`src/rtl/clk_gen_pkg.sv`:
```
// -----------------------------------------------------------------------------
// clk_gen_pkg
// Shared types and helpers for the ring-oscillator frequency meter.
//   - meter_state_e : measurement FSM states
//   - DEF_*         : default widths / depths used as parameter defaults
//   - sat_inc       : saturating increment (operands up to 32 bits wide)
// -----------------------------------------------------------------------------
package clk_gen_pkg;

  typedef enum logic [1:0] {
    IDLE   = 2'd0,
    SETTLE = 2'd1,
    COUNT  = 2'd2,
    DONE   = 2'd3
  } meter_state_e;

  localparam int unsigned DEF_CNT_WIDTH     = 16;
  localparam int unsigned DEF_WIN_WIDTH     = 16;
  localparam int unsigned DEF_SYNC_STAGES   = 2;
  localparam int unsigned DEF_SETTLE_CYCLES = 4;

  // Returns val+1, or max_val once val has reached max_val.
  function automatic logic [31:0] sat_inc(input logic [31:0] val,
                                          input logic [31:0] max_val);
    logic [31:0] res;
    if (val >= max_val) begin
      res = max_val;
    end else begin
      res = val + 32'd1;
    end
    return res;
  endfunction

endpackage

```
`src/rtl/clk_gen_sync_edge.sv`:
```
// -----------------------------------------------------------------------------
// clk_gen_sync_edge
// Brings the asynchronous divided oscillator into the core clock domain and
// detects its rising edges.
// Ports:
//   clk_i, reset_i : core clock, synchronous active-high reset
//   osc_i          : asynchronous oscillator input
//   prime_i        : load the history flop with the synced level (no count)
//   en_i           : counting window active; history tracks and rises report
//   synced_o       : synchronized oscillator level
//   rise_o         : one-cycle pulse on a synced 0->1 transition while en_i
// -----------------------------------------------------------------------------
module clk_gen_sync_edge
  import clk_gen_pkg::*;
#(
  parameter int unsigned SYNC_STAGES = DEF_SYNC_STAGES
) (
  input  logic clk_i,
  input  logic reset_i,
  input  logic osc_i,
  input  logic prime_i,
  input  logic en_i,
  output logic synced_o,
  output logic rise_o
);

  logic [SYNC_STAGES-1:0] sync_d, sync_q;
  logic                   hist_d, hist_q;

  // Synchronizer shift and history update; history only moves while priming
  // or counting so that a level present at window start is never an edge.
  always_comb begin
    sync_d = {sync_q[SYNC_STAGES-2:0], osc_i};
    if (prime_i || en_i) begin
      hist_d = sync_q[SYNC_STAGES-1];
    end else begin
      hist_d = hist_q;
    end
  end

  // Synchronizer and history flops.
  always_ff @(posedge clk_i) begin
    if (reset_i) begin
      sync_q <= {SYNC_STAGES{1'b0}};
      hist_q <= 1'b0;
    end else begin
      sync_q <= sync_d;
      hist_q <= hist_d;
    end
  end

  // Level and rise outputs derive only from the synchronized stage.
  always_comb begin
    synced_o = sync_q[SYNC_STAGES-1];
    rise_o   = en_i & sync_q[SYNC_STAGES-1] & ~hist_q;
  end

endmodule

```
`src/rtl/clk_gen_freq_meter.sv`:
```
// -----------------------------------------------------------------------------
// clk_gen_freq_meter
// Counts rising edges of the (divided) ring-oscillator output over a
// programmable window of core cycles and returns the result through a
// valid/yumi handshake.
//
// Optional feature macro: CLK_GEN_FREQ_METER_LIMIT_CHECK_EN
//   When defined, adds lo_i/hi_i limit inputs and the in_range_o flag.
//
// Ports:
//   clk_i, reset_i : core clock, synchronous active-high reset
//   osc_i          : divided oscillator, asynchronous, below clk_i/2
//   start_i        : measurement request (accepted in IDLE only)
//   win_cycles_i   : window length in core cycles, latched at acceptance
//   busy_o         : measurement in SETTLE, COUNT or DONE
//   v_o            : result valid
//   count_o        : rising edges counted (saturating)
//   overflow_o     : count saturated (sticky for this measurement)
//   yumi_i         : consumer takes the result while v_o=1
//   lo_i, hi_i     : (option) inclusive limits for in_range_o
//   in_range_o     : (option) result within limits and not overflowed
// -----------------------------------------------------------------------------
module clk_gen_freq_meter
  import clk_gen_pkg::*;
#(
  parameter int unsigned CNT_WIDTH     = DEF_CNT_WIDTH,
  parameter int unsigned WIN_WIDTH     = DEF_WIN_WIDTH,
  parameter int unsigned SYNC_STAGES   = DEF_SYNC_STAGES,
  parameter int unsigned SETTLE_CYCLES = DEF_SETTLE_CYCLES
) (
  input  logic                 clk_i,
  input  logic                 reset_i,
  input  logic                 osc_i,
  input  logic                 start_i,
  input  logic [WIN_WIDTH-1:0] win_cycles_i,
  output logic                 busy_o,
  output logic                 v_o,
  output logic [CNT_WIDTH-1:0] count_o,
  output logic                 overflow_o,
  input  logic                 yumi_i
`ifdef CLK_GEN_FREQ_METER_LIMIT_CHECK_EN
  ,
  input  logic [CNT_WIDTH-1:0] lo_i,
  input  logic [CNT_WIDTH-1:0] hi_i,
  output logic                 in_range_o
`endif
);

  localparam int unsigned          SET_W       = $clog2(SETTLE_CYCLES + 1);
  localparam logic [SET_W-1:0]     SETTLE_LOAD = SET_W'(SETTLE_CYCLES - 1);
  localparam logic [SET_W-1:0]     SET_ZERO    = {SET_W{1'b0}};
  localparam logic [SET_W-1:0]     SET_ONE     = {{(SET_W-1){1'b0}}, 1'b1};
  localparam logic [WIN_WIDTH-1:0] WIN_ZERO    = {WIN_WIDTH{1'b0}};
  localparam logic [WIN_WIDTH-1:0] WIN_ONE     = {{(WIN_WIDTH-1){1'b0}}, 1'b1};
  localparam logic [CNT_WIDTH-1:0] CNT_ZERO    = {CNT_WIDTH{1'b0}};
  localparam logic [CNT_WIDTH-1:0] CNT_MAX     = {CNT_WIDTH{1'b1}};

  meter_state_e         state_d, state_q;
  logic [SET_W-1:0]     settle_d, settle_q;   // remaining SETTLE cycles - 1
  logic [WIN_WIDTH-1:0] win_d, win_q;         // remaining COUNT cycles
  logic [CNT_WIDTH-1:0] count_d, count_q;
  logic                 ovf_d, ovf_q;
  logic                 busy_d, busy_q;
  logic                 v_d, v_q;
  logic                 prime_s, en_s;
  logic                 synced_s, rise_s;
  logic                 sync_unused_s;

  clk_gen_sync_edge #(
    .SYNC_STAGES(SYNC_STAGES)
  ) u_sync_edge (
    .clk_i   (clk_i),
    .reset_i (reset_i),
    .osc_i   (osc_i),
    .prime_i (prime_s),
    .en_i    (en_s),
    .synced_o(synced_s),
    .rise_o  (rise_s)
  );

  // The synced level is kept as a debug observation point only.
  assign sync_unused_s = synced_s;

  // FSM state register.
  always_ff @(posedge clk_i) begin
    if (reset_i) begin
      state_q <= IDLE;
    end else begin
      state_q <= state_d;
    end
  end

  // FSM next-state logic. A zero window skips COUNT entirely.
  always_comb begin
    state_d = state_q;
    case (state_q)
      IDLE: begin
        if (start_i) begin
          state_d = SETTLE;
        end else begin
          state_d = IDLE;
        end
      end
      SETTLE: begin
        if (settle_q != SET_ZERO) begin
          state_d = SETTLE;
        end else if (win_q == WIN_ZERO) begin
          state_d = DONE;
        end else begin
          state_d = COUNT;
        end
      end
      COUNT: begin
        if (win_q == WIN_ONE) begin
          state_d = DONE;
        end else begin
          state_d = COUNT;
        end
      end
      DONE: begin
        if (yumi_i) begin
          state_d = IDLE;
        end else begin
          state_d = DONE;
        end
      end
      default: begin
        state_d = IDLE;
      end
    endcase
  end

  // FSM output decode: edge-detector control from the current state, and
  // registered handshake outputs from the next state.
  always_comb begin
    prime_s = (state_q == SETTLE);
    en_s    = (state_q == COUNT);
    busy_d  = (state_d != IDLE);
    v_d     = (state_d == DONE);
  end

  // Datapath next values: window/settle timers, saturating count, overflow.
  always_comb begin
    settle_d = settle_q;
    win_d    = win_q;
    count_d  = count_q;
    ovf_d    = ovf_q;
    case (state_q)
      IDLE: begin
        if (start_i) begin
          win_d    = win_cycles_i;
          settle_d = SETTLE_LOAD;
        end else begin
          win_d    = win_q;
          settle_d = settle_q;
        end
      end
      SETTLE: begin
        count_d = CNT_ZERO;
        ovf_d   = 1'b0;
        if (settle_q != SET_ZERO) begin
          settle_d = settle_q - SET_ONE;
        end else begin
          settle_d = settle_q;
        end
      end
      COUNT: begin
        win_d = win_q - WIN_ONE;
        if (rise_s) begin
          // An edge arriving when already saturated marks the overflow.
          if (count_q == CNT_MAX) begin
            ovf_d = 1'b1;
          end else begin
            ovf_d = ovf_q;
          end
          count_d = CNT_WIDTH'(sat_inc(32'(count_q), 32'(CNT_MAX)));
        end else begin
          count_d = count_q;
          ovf_d   = ovf_q;
        end
      end
      DONE: begin
        count_d = count_q;
        ovf_d   = ovf_q;
      end
      default: begin
        count_d = count_q;
        ovf_d   = ovf_q;
      end
    endcase
  end

  // Datapath and output registers.
  always_ff @(posedge clk_i) begin
    if (reset_i) begin
      settle_q <= SET_ZERO;
      win_q    <= WIN_ZERO;
      count_q  <= CNT_ZERO;
      ovf_q    <= 1'b0;
      busy_q   <= 1'b0;
      v_q      <= 1'b0;
    end else begin
      settle_q <= settle_d;
      win_q    <= win_d;
      count_q  <= count_d;
      ovf_q    <= ovf_d;
      busy_q   <= busy_d;
      v_q      <= v_d;
    end
  end

  assign busy_o     = busy_q;
  assign v_o        = v_q;
  assign count_o    = count_q;
  assign overflow_o = ovf_q;

`ifdef CLK_GEN_FREQ_METER_LIMIT_CHECK_EN
  logic in_range_d, in_range_q;

  // Limit compare, evaluated on the value that will be presented in DONE;
  // lo_i/hi_i are expected to be stable before the result becomes valid.
  always_comb begin
    if (state_d == DONE) begin
      in_range_d = (count_d >= lo_i) && (count_d <= hi_i) && !ovf_d;
    end else begin
      in_range_d = 1'b0;
    end
  end

  // In-range flag register.
  always_ff @(posedge clk_i) begin
    if (reset_i) begin
      in_range_q <= 1'b0;
    end else begin
      in_range_q <= in_range_d;
    end
  end

  assign in_range_o = in_range_q;
`endif

endmodule
```
`config.mk`:
```
export PLATFORM = asap7
export DESIGN_NAME = clk_gen_freq_meter
export DESIGN_NICKNAME = d
export VERILOG_FILES = /design/src/rtl/clk_gen_pkg.sv /design/src/rtl/clk_gen_sync_edge.sv /design/src/rtl/clk_gen_freq_meter.sv
export SDC_FILE = /design/constraint.sdc
export NUM_CORES = 1
export LEC_CHECK = 0
export ABC_AREA = 1
export BUFFER_PORTS_ARGS = -buffer_cell BUFx2_ASAP7_75t_R
export CORE_ASPECT_RATIO = 1.75
export CORE_MARGIN = 1
export CORE_UTILIZATION = 35
export CORNER = BC
export DETAILED_ROUTE_END_ITERATION = 8
export SLEW_MARGIN = 40
export SYNTH_ARGS = -nofsm -noshare
export SYNTH_HDL_FRONTEND = slang
export SYNTH_HIERARCHICAL = 1
export SYNTH_MINIMUM_KEEP_SIZE = 0
export SYNTH_SLANG_ARGS = --single-unit
```
`constraint.sdc`:
```
# times in ps, capacitances in fF
create_clock -name clk_i -period 280 [get_ports clk_i]
set_clock_uncertainty 15 [all_clocks]
set_input_delay 42 -clock clk_i [delete_from_list [all_inputs] [get_ports clk_i]]
set_output_delay 42 -clock clk_i [all_outputs]
set_load 3 [all_outputs]
```
# == Word level (Yosys, flattened, before mapping) ==
# Index checks and enable logic that the tools add are counted.
# word_totals
out_inout_bits,19
reg_bits,43
wordCells,55
# classes
n_reduce_logical,12
bitwise_logic,3
add_sub_neg,3
eq_ne,10
mux,17
magnitude_cmp,1
# ops
cell,n
$pmux 16 s2,2
$mux 16,3
$add 16x1->16 const B,1
$eq 16x1->1 const B,1
$eq 16x16->1 const B,1
$ge 16x16->1 const B,1
$logic_not 16->1,1
$sub 16x1->16 const B,1
$ne 2x2->1 const B,4
$pmux 2 s4,1
$reduce_bool 2->1,4
$eq 2x2->1 const B,3
$mux 3,2
$pmux 3 s2,1
$reduce_and 3->1,2
$mux 1,5
$mux 2,2
$reduce_and 2->1,2
$reduce_bool 3->1,1
$sub 3x1->3 const B,1
$and 1x1->1,2
$eq 2x1->1 const B,1
$logic_not 2->1,1
$pmux 1 s2,1
other kinds (2),2

# == Longest topological paths before layout ==
# Gate-level depths: netlist of the first run.
# logic_depth
depth_word,5
ltp_mapped,11
depth_no_buf,10

# == Hierarchy ==
# The synthesis of the first run kept the hierarchy.
# by_module_without_submodules
mod,area_each_um2,cells_per_inst,instances,seq_area_each_um2
clk_gen_freq_meter,37.485,313,1,11.664
clk_gen_sync_edge,1.837,13,1,0.875

# == Worst setup path before layout of the first run ==
# No wires, ideal clock.
# synth_timing
path_type,flip-flop to flip-flop
from,register state_q[1]
to,"register count_q[15], in the netlist count_o[15]"
path_slack_ps,6.7
arrival_time_ps,244.1
path_buffers,2
period_less_slack_ps,273.3
stages_incl_launch_ff,12
cell_sequence,DFFHQNx1 > INVx4 > NAND2x2 > INVx2 > BUFx2 > AND3x4 > INVx1 > NOR2x2 > NOR2x2 > BUFx6f > OR5x1 > AOI21x1
# synth_via
elab_chain_len,5
word_cells_on_any_way,8
classes_between,3 x eq/ne; 1 x mux; 2 x bitwise; 2 x reduce/logical
# synth_lines
element,line,text
"start, declared",clk_gen_freq_meter.sv:58,"meter_state_e state_d, state_q;"
"start signal, assigned",clk_gen_freq_meter.sv:89,state_q <= state_d;
$eq 2x2->1,clk_gen_freq_meter.sv:137,en_s = (state_q == COUNT);
named net en_s,clk_gen_freq_meter.sv:65,"logic prime_s, en_s;"
$and 1x1->1 (2 in series),clk_gen_sync_edge.sv:55,rise_o = en_i & sync_q[SYNC_STAGES-1] & ~hist_q;
named net rise_s,clk_gen_freq_meter.sv:66,"logic synced_s, rise_s;"
$ne 2x2->1 (no line),-,
$reduce_and 2->1 (no line),-,
"end signal, assigned",clk_gen_freq_meter.sv:205,count_q <= count_d;
"end, declared",clk_gen_freq_meter.sv:61,"logic [CNT_WIDTH-1:0] count_d, count_q;"
# The timed path passes the listed nets, and every way through them passes these cells.
# A chain may end at the register's enable or synchronous reset.

# == Final worst setup path of the first run ==
# layout_timing
from,register state_q[1]
to,"register count_q[11], in the netlist count_o[11]"
# layout_via
elab_chain_len,5
word_cells_on_any_way,8
classes_between,3 x eq/ne; 1 x mux; 2 x bitwise; 2 x reduce/logical
# layout_lines
element,line
$eq 2x2->1,clk_gen_freq_meter.sv:137
$and 1x1->1 (2 in series),clk_gen_sync_edge.sv:55
named net rise_s,clk_gen_freq_meter.sv:66
$ne 2x2->1 (no line),-
$reduce_and 2->1 (no line),-
# The timed path passes the listed nets, and every way through them passes these cells.

==> results of run 1 <==
-- worst max path at each step --
stage,end,depth (start not counted)
final,count_o[11]$_SDFFE_PP0P_,10
after global routing,count_o[11]$_SDFFE_PP0P_,10
after CTS,count_o[11]$_SDFFE_PP0P_,10
after detailed placement,count_o[11]$_SDFFE_PP0P_,10
after global placement,count_o[11]$_SDFFE_PP0P_,10
after floorplan,count_o[15]$_SDFFE_PP0P_,11
-- layer usage --
metal  vias up  track usage (%)  wire length, um
M1        1148                -                -
M7           -                0                0
M3         104             14.4              432
M5           0             2.02               27
M6           0                0                0
M2        1509             11.3              267
M4          22             1.59               44
-- cells by family (layout without fill, tap and decap cells) --
kind of cell / Yosys count / count (layout) / synth area share (%)
xor gates and xnor gates: 9 / 9 / 3.67
DFF: 43 / 43 / 31.9
buffers and inverters: 62 / 104 / 9.01
and+or+nand+nor: 109 / 109 / 27.1
AOI/OAI and AO/OA: 103 / 103 / 28.3
-- worst max-delay path, stage by stage (launching register included) --
cell and delay [ps]:
DFFHQNx1 56, INVx4 11, NAND2x2 8, INVx2 7
AND3x4 19, INVx1 9, NOR2x2 20, NOR2x2 30
INVx1 21, AND5x1 30, OA21x2 16
-- layout by cell type, fill, tap and decap left out, drive strengths merged, types with 12 or more instances in the layout --
master,instances
OAI21,13
AO21,32
AOI21,28
OA21,18
INV,51
BUF,53
NAND2,41
DFFHQN,43
NOR2,38
AND3,12
-- layout make-up --
type	count	area, sq um
fillers	612	63.8
clock buffers	7	0.860
inverters	50	2.36
well taps	102	2.97
multi-input cells	221	23.2
flip-flops and latches	43	12.5
clock inverters	1	0.0729
repair buffers	46	3.44
-- state kept, by name, summed over array words and instances, names as in the netlist --
register,count
state_q,2
win_q,16
u_sync_edge/sync_q,2
u_sync_edge/hist_q,1
v_o,1
overflow_o,1
busy_o,1
settle_q,3
count_o,16
-- what timing repair did --
item | in CTS | in global routing
endpoints found under the setup margin | 0 | 0
hold buffers | 1 | 0
endpoints found under the hold margin | 1 | 0
setup buffers | 0 | 0
-- metrics by stage --
| stage | util [%] | area (sq um) | setup WS, ps |
|---|---|---|---|
| finish | 41.6 | 45.5 | 28.9 |
| global route | 41.6 | 45.5 | 20.0 |
| CTS | 41.6 | 45.5 | 28.6 |
| detailed placement | 40.7 | 44.5 | 25.6 |
| global placement | 40.7 | 44.5 | 28.2 |
| floorplan | - | 39.3 | 6.70 |
-- power by group --
| group | internal, W | switching [W] |
|---|---|---|
| clock | 0.0000774 | 0.0000813 |
| combinational | 0.000187 | 0.000277 |
| sequential | 0.000302 | 0.0000462 |
==> results.md, run 1 <==
- Die ar.: 160 sq um
- GRT overflow: 0
- Post-cts resize count: 0
- Largest net degree at the start of global routing: 20
- GRT Total Usage: 6.14%
- FF+latch count, synth: 43
- Fin Hold WS: 1.52 ps
- Inserted Diodes: 0
- Max clock buf depth: 2
- Post-synth top area share: 31.9%
- Mapped cell area: 39.3 sq um
- Power Density: 21400 mW/mm^2
- RSZ-0062 raised after global routing: false
- CTS tree: done
- Crit path from: state_q[1]$_SDFF_PP0_
- Max VDD drop: 4920 uV
- Period utilization: 89.7%
- Post-route minimum period: 251 ps
- Overall power: 0.000971 W
- Setup violators final: 0
- Worst flop-to-flop path startpoint: state_q[1]$_SDFF_PP0_
- Critical Path Start Type: register
- HP Start: win_cycles_i[11]
- Critical path arrival: 273 ps
- Worst Path Required: 302 ps
- Critical path type: reg2reg
- Skew-Pair Late Insertion Delay: 43 ps
- Normalized max-slew margin: 76.0%
- Ys Warns: 33
- Total length of routed wires: 771 um
- Slew @ Worst Pin: 76.8 ps
- Critical path capture point type: register
- LEAKAGE: 26.9 nW
- Reg2reg path depth: 10
- Number of global-route vias before repair: 2795
- DPL Wire Length: 601 um
- Synth Instances: 326
- Distinct cells, synth: 35
- CTS H-tree depth: 2
- Syn nets: 347
- Final slew viol count: 0
- Post-synth top flop: DFFHQNx1
- Number of remaining DRC errors: 0
- Vias: 2783
- CP Max Fanout: 12
- Register area share after synthesis: 31.9%
- Initial DRT Pass Iterations: 2
- First-pass GRT wire length: 1270 um
- Num rows: 51
- Non-filler cells in the finished layout: 470
- Post-synth top area cell: DFFHQNx1
- Worst-case hold path end point: win_q[11]$_SDFFE_PP0P_
- Core ar.: 109 sq um
- Placed cells: 461
- Synth async-reset ratio: 0%
- DR iter-0 viols: 78
- Starting Density: 36.0%
- RR Endpoint: count_o[11]$_SDFFE_PP0P_
- TNS Setup: 0 ps
- Vias per std cell: 5.92
- Max-cap violations: 0
- Hold WC Path Type: in2reg
- Top cells by area, synth: DFFHQNx1, AOI21x1, NAND2x1
- Die Height: 16.0 um
- Ratio of cells with drive above 1 in the final layout: 30.2%
- Flop2flop setup slack: 29 ps
- Status: completed
- Synth-to-Final Area Change: 15.7%
- Mean post-synth cell area: 0.121 sq um
- Hold depth: 3
- I/O pin count: 40
- Synth cell count leaders: DFFHQNx1, INVx1, NAND2x1
- Root Driver: BUFx4
- Die width: 10.0 um
- Final hold vios: 0
- Clock Pin Slew Worst Setup and Hold Paths: 20 ps
- WL/cell: 1.64 um
- Post-route ant nets: 0
- Clock sinks: 43
- Routability congestion estimate: 0.547
- Layout Nets: 388
- Num CTS Buffers: 5
- Max Clk Rate: 3980 MHz
- IO Port Bufs: 39
Power figures use the tool's default switching activity.
==> run 2: changes to the inputs <==
--- a/config.mk
+++ b/config.mk
@@ -12,6 +12,8 @@
 export CORE_UTILIZATION = 35
 export CORNER = BC
 export DETAILED_ROUTE_END_ITERATION = 8
+export GPL_TIMING_DRIVEN = 0
+export HOLD_SLACK_MARGIN = 10.0
 export SLEW_MARGIN = 40
 export SYNTH_ARGS = -nofsm -noshare
 export SYNTH_HDL_FRONTEND = slang
==> run 2 against run 1 <==
Compared with the run above: worst setup slack got worse by 16 ps; first-iteration DRC count fell by 64%; global-route usage rose by 0.12 points; die area did not move; register-to-register slack got worse by 16 ps; critical path depth did not move; clock power fell by 21%; clock-buffer cell count fell by 1; final cell count rose by 3.8%; worst hold slack improved by 9.3 ps; via count fell by 0.86%; sequential power barely moved; critical path type unchanged; critical endpoint is now count_o[15]$_SDFFE_PP0P_; largest power group unchanged.
==> results.md, run 2 (same netlist as run 1, synthesis figures left out) <==
- Power Density: 20500 mW/mm^2 (-3.8%)
- Num CTS Buffers: 5 (unchanged)
- Number of remaining DRC errors: 0 (unchanged)
- Synth-to-Final Area Change: 19.1%
- DPL Wire Length: 622 um (+3.3%)
- Hold depth: 4 (+1)
- Internal power: 0.000557 W (-1.8%)
- Post-route ant nets: 0 (unchanged)
- Normalized max-slew margin: 84.3% (+8.3 points)
- Flop2flop setup slack: 13 ps (-16 ps)
- Slowest CP cell: DFFHQNx2
- Vias per std cell: 5.65 (-4.5%)
- Inserted Diodes: 0 (unchanged)
- DR WL M4: 39 um (-11%)
- Comb pwr share: 50.8% (+3.0 points)
- Reg power frac: 36.1% (+0.3 points)
- WL M3: 436 um (+0.93%)
- Clock power share: 13.1% (-3.2 points)
- Max Clk Rate: 3740 MHz (-6.1%)
- Setup violators final: 0 (unchanged)
- Clock Pin Slew Worst Setup and Hold Paths: 19 ps (about the same)
- CTS tree: done
- IO Port Bufs: 39 (unchanged)
- WL/cell: 1.59 um (-3.2%)
- Non-filler cells in the finished layout: 488 (+3.8%)
- DRT M2 WL: 272 um (+1.9%)
- Critical path buffers and inverters: 4 (unchanged)
- Number of global-route vias before repair: 2856 (+2.2%)
- LEAKAGE: 27.8 nW (+3.4%)
- Switching power of the nets: 0.000406 W (+0.23%)
- Commonest non-fill, non-tap cell in the layout: BUFx2
- Overall power: 0.000962 W (-0.93%)
- DR iter-0 viols: 28 (-64%)
- Slew @ Worst Pin: 50.4 ps (-26.4 ps)
- Starting Density: 36.0% (unchanged)
- Max-cap violations: 0 (unchanged)
- Fin Hold WS: 10.8 ps (+9.30 ps)
- CP most frequent cell: NOR2x2
- Core ar.: 109 sq um (unchanged)
- Top cell family by delay on the critical path: simple AND/OR/NAND/NOR gates
- Max incr delay on CP: 56 ps (about the same)
- Num rows: 51 (unchanged)
- First-pass GRT wire length: 1290 um (+2.1%)
- Die Height: 16.0 um (unchanged)
- Critical path arrival: 286 ps (+13 ps)
- GRT overflow: 0 (unchanged)
- Worst Path Required: 298 ps (-4 ps)
- Post-route minimum period: 267 ps (+16.3 ps)
- Hold WC Path Type: in2reg
- Critical Path Start Type: register
- Layout Nets: 407 (+4.9%)
- Skew-Pair Late Insertion Delay: 43 ps (about the same)
- Clock sinks: 43 (unchanged)
- Root Driver: BUFx4
- RR Endpoint: count_o[15]$_SDFFE_PP0P_
- I/O pin count: 40 (unchanged)
- TNS Setup: 0 ps (unchanged)
- Crit path from: state_q[1]$_SDFF_PP0_
- Critical path type: reg2reg
- CTS H-tree depth: 2 (unchanged)
- DR top layer: M5
- Placed cells: 467 (+1.3%)
- Vias: 2759 (-0.86%)
- Die ar.: 160 sq um (unchanged)
- Status: completed
- Routability congestion estimate: 0.516 (-5.7%)
- Period utilization: 95.5% (+5.8 points)
- Reg2reg path depth: 10 (unchanged)
- Final slew viol count: 0 (unchanged)
- Initial DRT Pass Iterations: 3 (+1)
- Total length of routed wires: 775 um (+0.52%)
- Commonest cells after routing, fill and taps aside: BUFx2, INVx1, DFFHQNx1
- Final hold vios: 0 (unchanged)
- Critical path capture point type: register
- Worst-case hold path end point: win_q[10]$_SDFFE_PP0P_
- HP Start: win_cycles_i[10]
- Die width: 10.0 um (unchanged)
- GRT Total Usage: 6.25% (+0.12 points)
- RSZ-0062 raised after global routing: false
- Worst flop-to-flop path startpoint: state_q[1]$_SDFF_PP0_
- Max clock buf depth: 2 (unchanged)
- Number of setup buffers added after CTS: 0 (unchanged)
- Ratio of cells with drive above 1 in the final layout: 33.7% (+3.5 points)
- Max VDD drop: 4090 uV (-17%)
- Switching Fraction: 42.2% (+0.48 points)
- CP Max Fanout: 20 (+8)
- Crit-path cells: INVx4 > NAND2x2 > INVx3 > AND3x4 > INVx1 > NOR2x2 > NOR2x2 > BUFx6f > OR5x1 > AOI21x1
- Largest net degree at the start of global routing: 21 (+5.0%)
==> run 2: changes by cell type in the layout (fill, tap and decap cells not counted) <==
cell      delta
BUFx2       +21
BUFx3        -5
BUFx6f       +4
BUFx12       -1
BUFx4f       -1
DFFHQNx1     -1
DFFHQNx2     +1
INVx2        -1
INVx3        +1
==> run 2: metrics by stage <==
step                      setup slack [ps]  util (%)  instance area [sq um]
after CTS                             4.03      42.8                   46.8
after global routing                  3.62      42.9                   46.8
after global placement               -15.8      41.3                   45.1
final                                 12.6      42.9                   46.8
after detailed placement             -15.2      41.3                   45.1
after floorplan                       6.70         -                   39.3
==> run 2: power by group through the flow <==
stage | sequential [W] | combinational (W) | clock [W]
global placement | 0.000356 | 0.000486 | 0
finish | 0.000347 | 0.000489 | 0.000126
floorplan | 0.000351 | 0.000434 | 0
CTS | 0.000347 | 0.000492 | 0.000130
global route | 0.000350 | 0.000514 | 0.000136
detailed placement | 0.000356 | 0.000488 | 0
==> run 2: worst register-to-register path: cells and delay by family, from the launching register on <==
family	cells	stage delay, ps
AOI/OAI and AO/OA	1	10
and+or+nand+nor	5	112
buffers and inverters	4	65
DFF	1	56
==> run 2: worst max-delay path by stage <==
| stage | slack [ps] | cells past startpoint | end |
|---|---|---|---|
| 6_report | 13 | 10 | count_o[15]$_SDFFE_PP0P_ |
| 5_1_grt | 4 | 10 | count_o[15]$_SDFFE_PP0P_ |
| 4_1_cts | 4 | 10 | count_o[15]$_SDFFE_PP0P_ |
| 3_5_place_dp | -15 | 11 | count_o[15]$_SDFFE_PP0P_ |
| 3_3_place_gp | -16 | 11 | count_o[15]$_SDFFE_PP0P_ |
| 2_1_floorplan | 7 | 11 | count_o[15]$_SDFFE_PP0P_ |
==> run 2: routing by layer <==
layer / GRT usage [%] / up-vias
M2: 11.4 / 1467
M3: 14.6 / 83
M4: 1.69 / 24
M7: 0 / -
M5: 2.17 / 0
M6: 0 / 0
M1: - / 1185
==> run 2: cell type report <==
type	count	area (sq um)
plain buffers	11	1.11
clock buffers	6	0.583
clock inverters	1	0.0729
fillers	592	62.5
inverters	50	2.38
multi-input cells	221	23.2
flip-flops and latches	43	12.6
well taps	102	2.97
repair buffers	54	3.94
==> run 2: timing repair <==
action | 4_1_cts | 5_1_grt
endpoints found under the hold margin | 12 | 1
setup endpoints to repair | 8 | 2
gates resized for setup | 1 | 1
hold buffers | 14 | 1
pin swaps | 0 | 0
==> run 3: changes to the inputs <==
--- a/config.mk
+++ b/config.mk
@@ -6,7 +6,7 @@
 export NUM_CORES = 1
 export LEC_CHECK = 0
 export ABC_AREA = 1
-export BUFFER_PORTS_ARGS = -buffer_cell BUFx2_ASAP7_75t_R
+export BUFFER_PORTS_ARGS = -buffer_cell BUFx4_ASAP7_75t_R
 export CORE_ASPECT_RATIO = 1.75
 export CORE_MARGIN = 1
 export CORE_UTILIZATION = 35
==> constraint.sdc (replaced) <==
# times in ps, capacitances in fF
create_clock -name clk_i -period 230 [get_ports clk_i]
set_clock_uncertainty 15 [all_clocks]
set_input_delay 34.5 -clock clk_i [delete_from_list [all_inputs] [get_ports clk_i]]
set_output_delay 34.5 -clock clk_i [all_outputs]
set_load 3 [all_outputs]
==> run 3 against run 2 <==
Compared with the run above: maximum frequency increased by 21%; combinational power increased by 33%; routed wire length increased by 5.2%; global-route usage increased by 0.30 points; sequential cell count unchanged; die area unchanged; final cell count increased by 2.0%; clock-buffer cell count increased by 1; clock power increased by 49%; critical endpoint is now win_q[14]$_SDFFE_PP0P_; largest cell class unchanged; largest power group unchanged; highest routed layer unchanged.
==> results.md, run 3 (same netlist as run 1, synthesis figures left out) <==
- Power Density: 25600 mW/mm^2 (+24%)
- Number of remaining DRC errors: 0 (unchanged)
- Num rows: 51 (unchanged)
- Commonest non-fill, non-tap cell in the layout: BUFx4
- Initial DRT Pass Iterations: 3 (unchanged)
- Vias: 2877 (+4.3%)
- Crit path from: win_q[2]$_SDFFE_PP0P_
- Largest net degree at the start of global routing: 14 (-33%)
- Vias per std cell: 5.78 (+2.2%)
- Number of global-route vias before repair: 2952 (+3.4%)
- Layout Nets: 417 (+2.5%)
- Critical path arrival: 238 ps (-47 ps)
- Root Driver: BUFx4
- Worst flop-to-flop path startpoint: win_q[2]$_SDFFE_PP0P_
- Clock sinks: 43 (unchanged)
- RSZ-0062 raised after global routing: false
- Skew-Pair Late Insertion Delay: 44 ps (about the same)
- GRT Total Usage: 6.56% (+0.30 points)
- Crit-path cells: NAND2x1 > NOR2x1 > NAND3x1 > NOR2x1 > XOR2x2 > AO21x1 > AOI21x1
- Post-route ant nets: 0 (unchanged)
- Worst Path Required: 248 ps (-50 ps)
- Max incr delay on CP: 54 ps (-2 ps)
- Post-route minimum period: 220 ps (-47.0 ps)
- Routability congestion estimate: 0.529 (+2.6%)
- WL/cell: 1.64 um (+3.0%)
- Die width: 10.0 um (unchanged)
- Final hold vios: 0 (unchanged)
- IO Port Bufs: 39 (unchanged)
- Top cell family by delay on the critical path: simple AND/OR/NAND/NOR gates
- Max VDD drop: 5070 uV (+24%)
- Hold WC Path Type: in2reg
- WL M3: 488 um (+12%)
- First-pass GRT wire length: 1330 um (+3.0%)
- Num CTS Buffers: 5 (unchanged)
- CP Max Fanout: 5 (-75%)
- Max clock buf depth: 2 (unchanged)
- Critical path buffers and inverters: 0 (-4)
- Max-cap violations: 0 (unchanged)
- Die Height: 16.0 um (unchanged)
- DR iter-0 viols: 53 (+89%)
- HP Start: win_cycles_i[2]
- DR WL M4: 33 um (-15%)
- CTS H-tree depth: 2 (unchanged)
- Status: completed
- Synth-to-Final Area Change: 25.2%
- Commonest cells after routing, fill and taps aside: BUFx4, DFFHQNx1, INVx1
- Total length of routed wires: 815 um (+5.2%)
- Placed cells: 467 (unchanged)
- Non-filler cells in the finished layout: 498 (+2.0%)
- GRT overflow: 0 (unchanged)
- Starting Density: 36.0% (unchanged)
- Core ar.: 109 sq um (unchanged)
- Die ar.: 160 sq um (unchanged)
- Critical Path Start Type: register
- Critical path type: reg2reg
- Period utilization: 95.8% (+0.31 points)
- Final slew viol count: 0 (unchanged)
- Slew @ Worst Pin: 51.0 ps (+0.609 ps)
- Setup violators final: 0 (unchanged)
- Normalized max-slew margin: 84.1% (-0.19 points)
- Slowest CP cell: DFFHQNx1
- CP most frequent cell: NOR2x1
- LEAKAGE: 30.8 nW (+11%)
- I/O pin count: 40 (unchanged)
- Inserted Diodes: 0 (unchanged)
- Clock Pin Slew Worst Setup and Hold Paths: 20 ps (about the same)
- Max Clk Rate: 4540 MHz (+21%)
- Fin Hold WS: 11.1 ps (+0.312 ps)
- DRT M2 WL: 263 um (-3.3%)
- Ratio of cells with drive above 1 in the final layout: 35.9% (+2.2 points)
- Critical path capture point type: register
- DPL Wire Length: 634 um (+1.9%)
- CTS tree: done
[run 3: cell type report]
class                           count  area, sq um
Multi-Input combinational cell    221         23.2
Sequential cell                    43         12.6
Fill cell                         638         60.1
Timing Repair Buffer               64         6.01
Inverter                           50         2.43
Clock buffer                        7        0.860
Buffer                             11         1.17
Tap cell                          102         2.97
[run 3: tightest hold or removal path: cells and delay by family]
| family | cells | cell delay (ps) |
|---|---|---|
| buffers and inverters | 2 | 28 |
| AO/OA/AOI/OAI | 2 | 20 |
[run 3: report_power, final]
group / internal [W] / switching [W] / leakage (nW)
logic: 0.000288 / 0.000363 / 23.0
registers: 0.000369 / 0.0000518 / 7.04
clock network: 0.0000921 / 0.0000956 / 0.696
[run 3: routing by layer]
metal | vias to the layer above | GRT usage, % | part of all wire [%]
M1 | 1205 | - | -
M2 | 1568 | 10.9 | 32
M3 | 77 | 16.1 | 60
M4 | 27 | 1.56 | 4.0
M5 | 0 | 2.50 | 3.7
M6 | 0 | 0 | 0
M7 | - | 0 | 0
[run 3: path summary, 6_finish.rpt]
check / endpoint / slack [ps] / depth (start not counted)
max reg2reg: win_q[14]$_SDFFE_PP0P_ / 10 / 7
min: win_q[2]$_SDFFE_PP0P_ / 11 / 4
max: win_q[14]$_SDFFE_PP0P_ / 10 / 7
min reg2reg: u_sync_edge/sync_q[1]$_SDFF_PP0_ / 19 / 1
[run 3: timing repair]
item	4_1_cts	5_1_grt
setup endpoints to repair	17	2
hold endpoints to repair	14	0
setup buffers	7	3
resized for setup	4	0
hold buffers	15	0
pin swaps	1	0
[run 3: through the flow]
step | cell area, sq um | setup WS (ps) | setup TNS, ps | utilization, % | total power [W]
floorplan | 39.5 | -22.1 | -103 | - | 0.000960
global placement | 46.4 | -42.3 | -440 | 42.5 | 0.00104
detailed placement | 46.4 | -41.2 | -436 | 42.5 | 0.00104
CTS | 49.0 | 1.85 | 0 | 44.8 | 0.00126
finish | 49.2 | 9.63 | 0 | 45.0 | 0.00126
global route | 49.2 | 2.99 | 0 | 45.0 | 0.00130
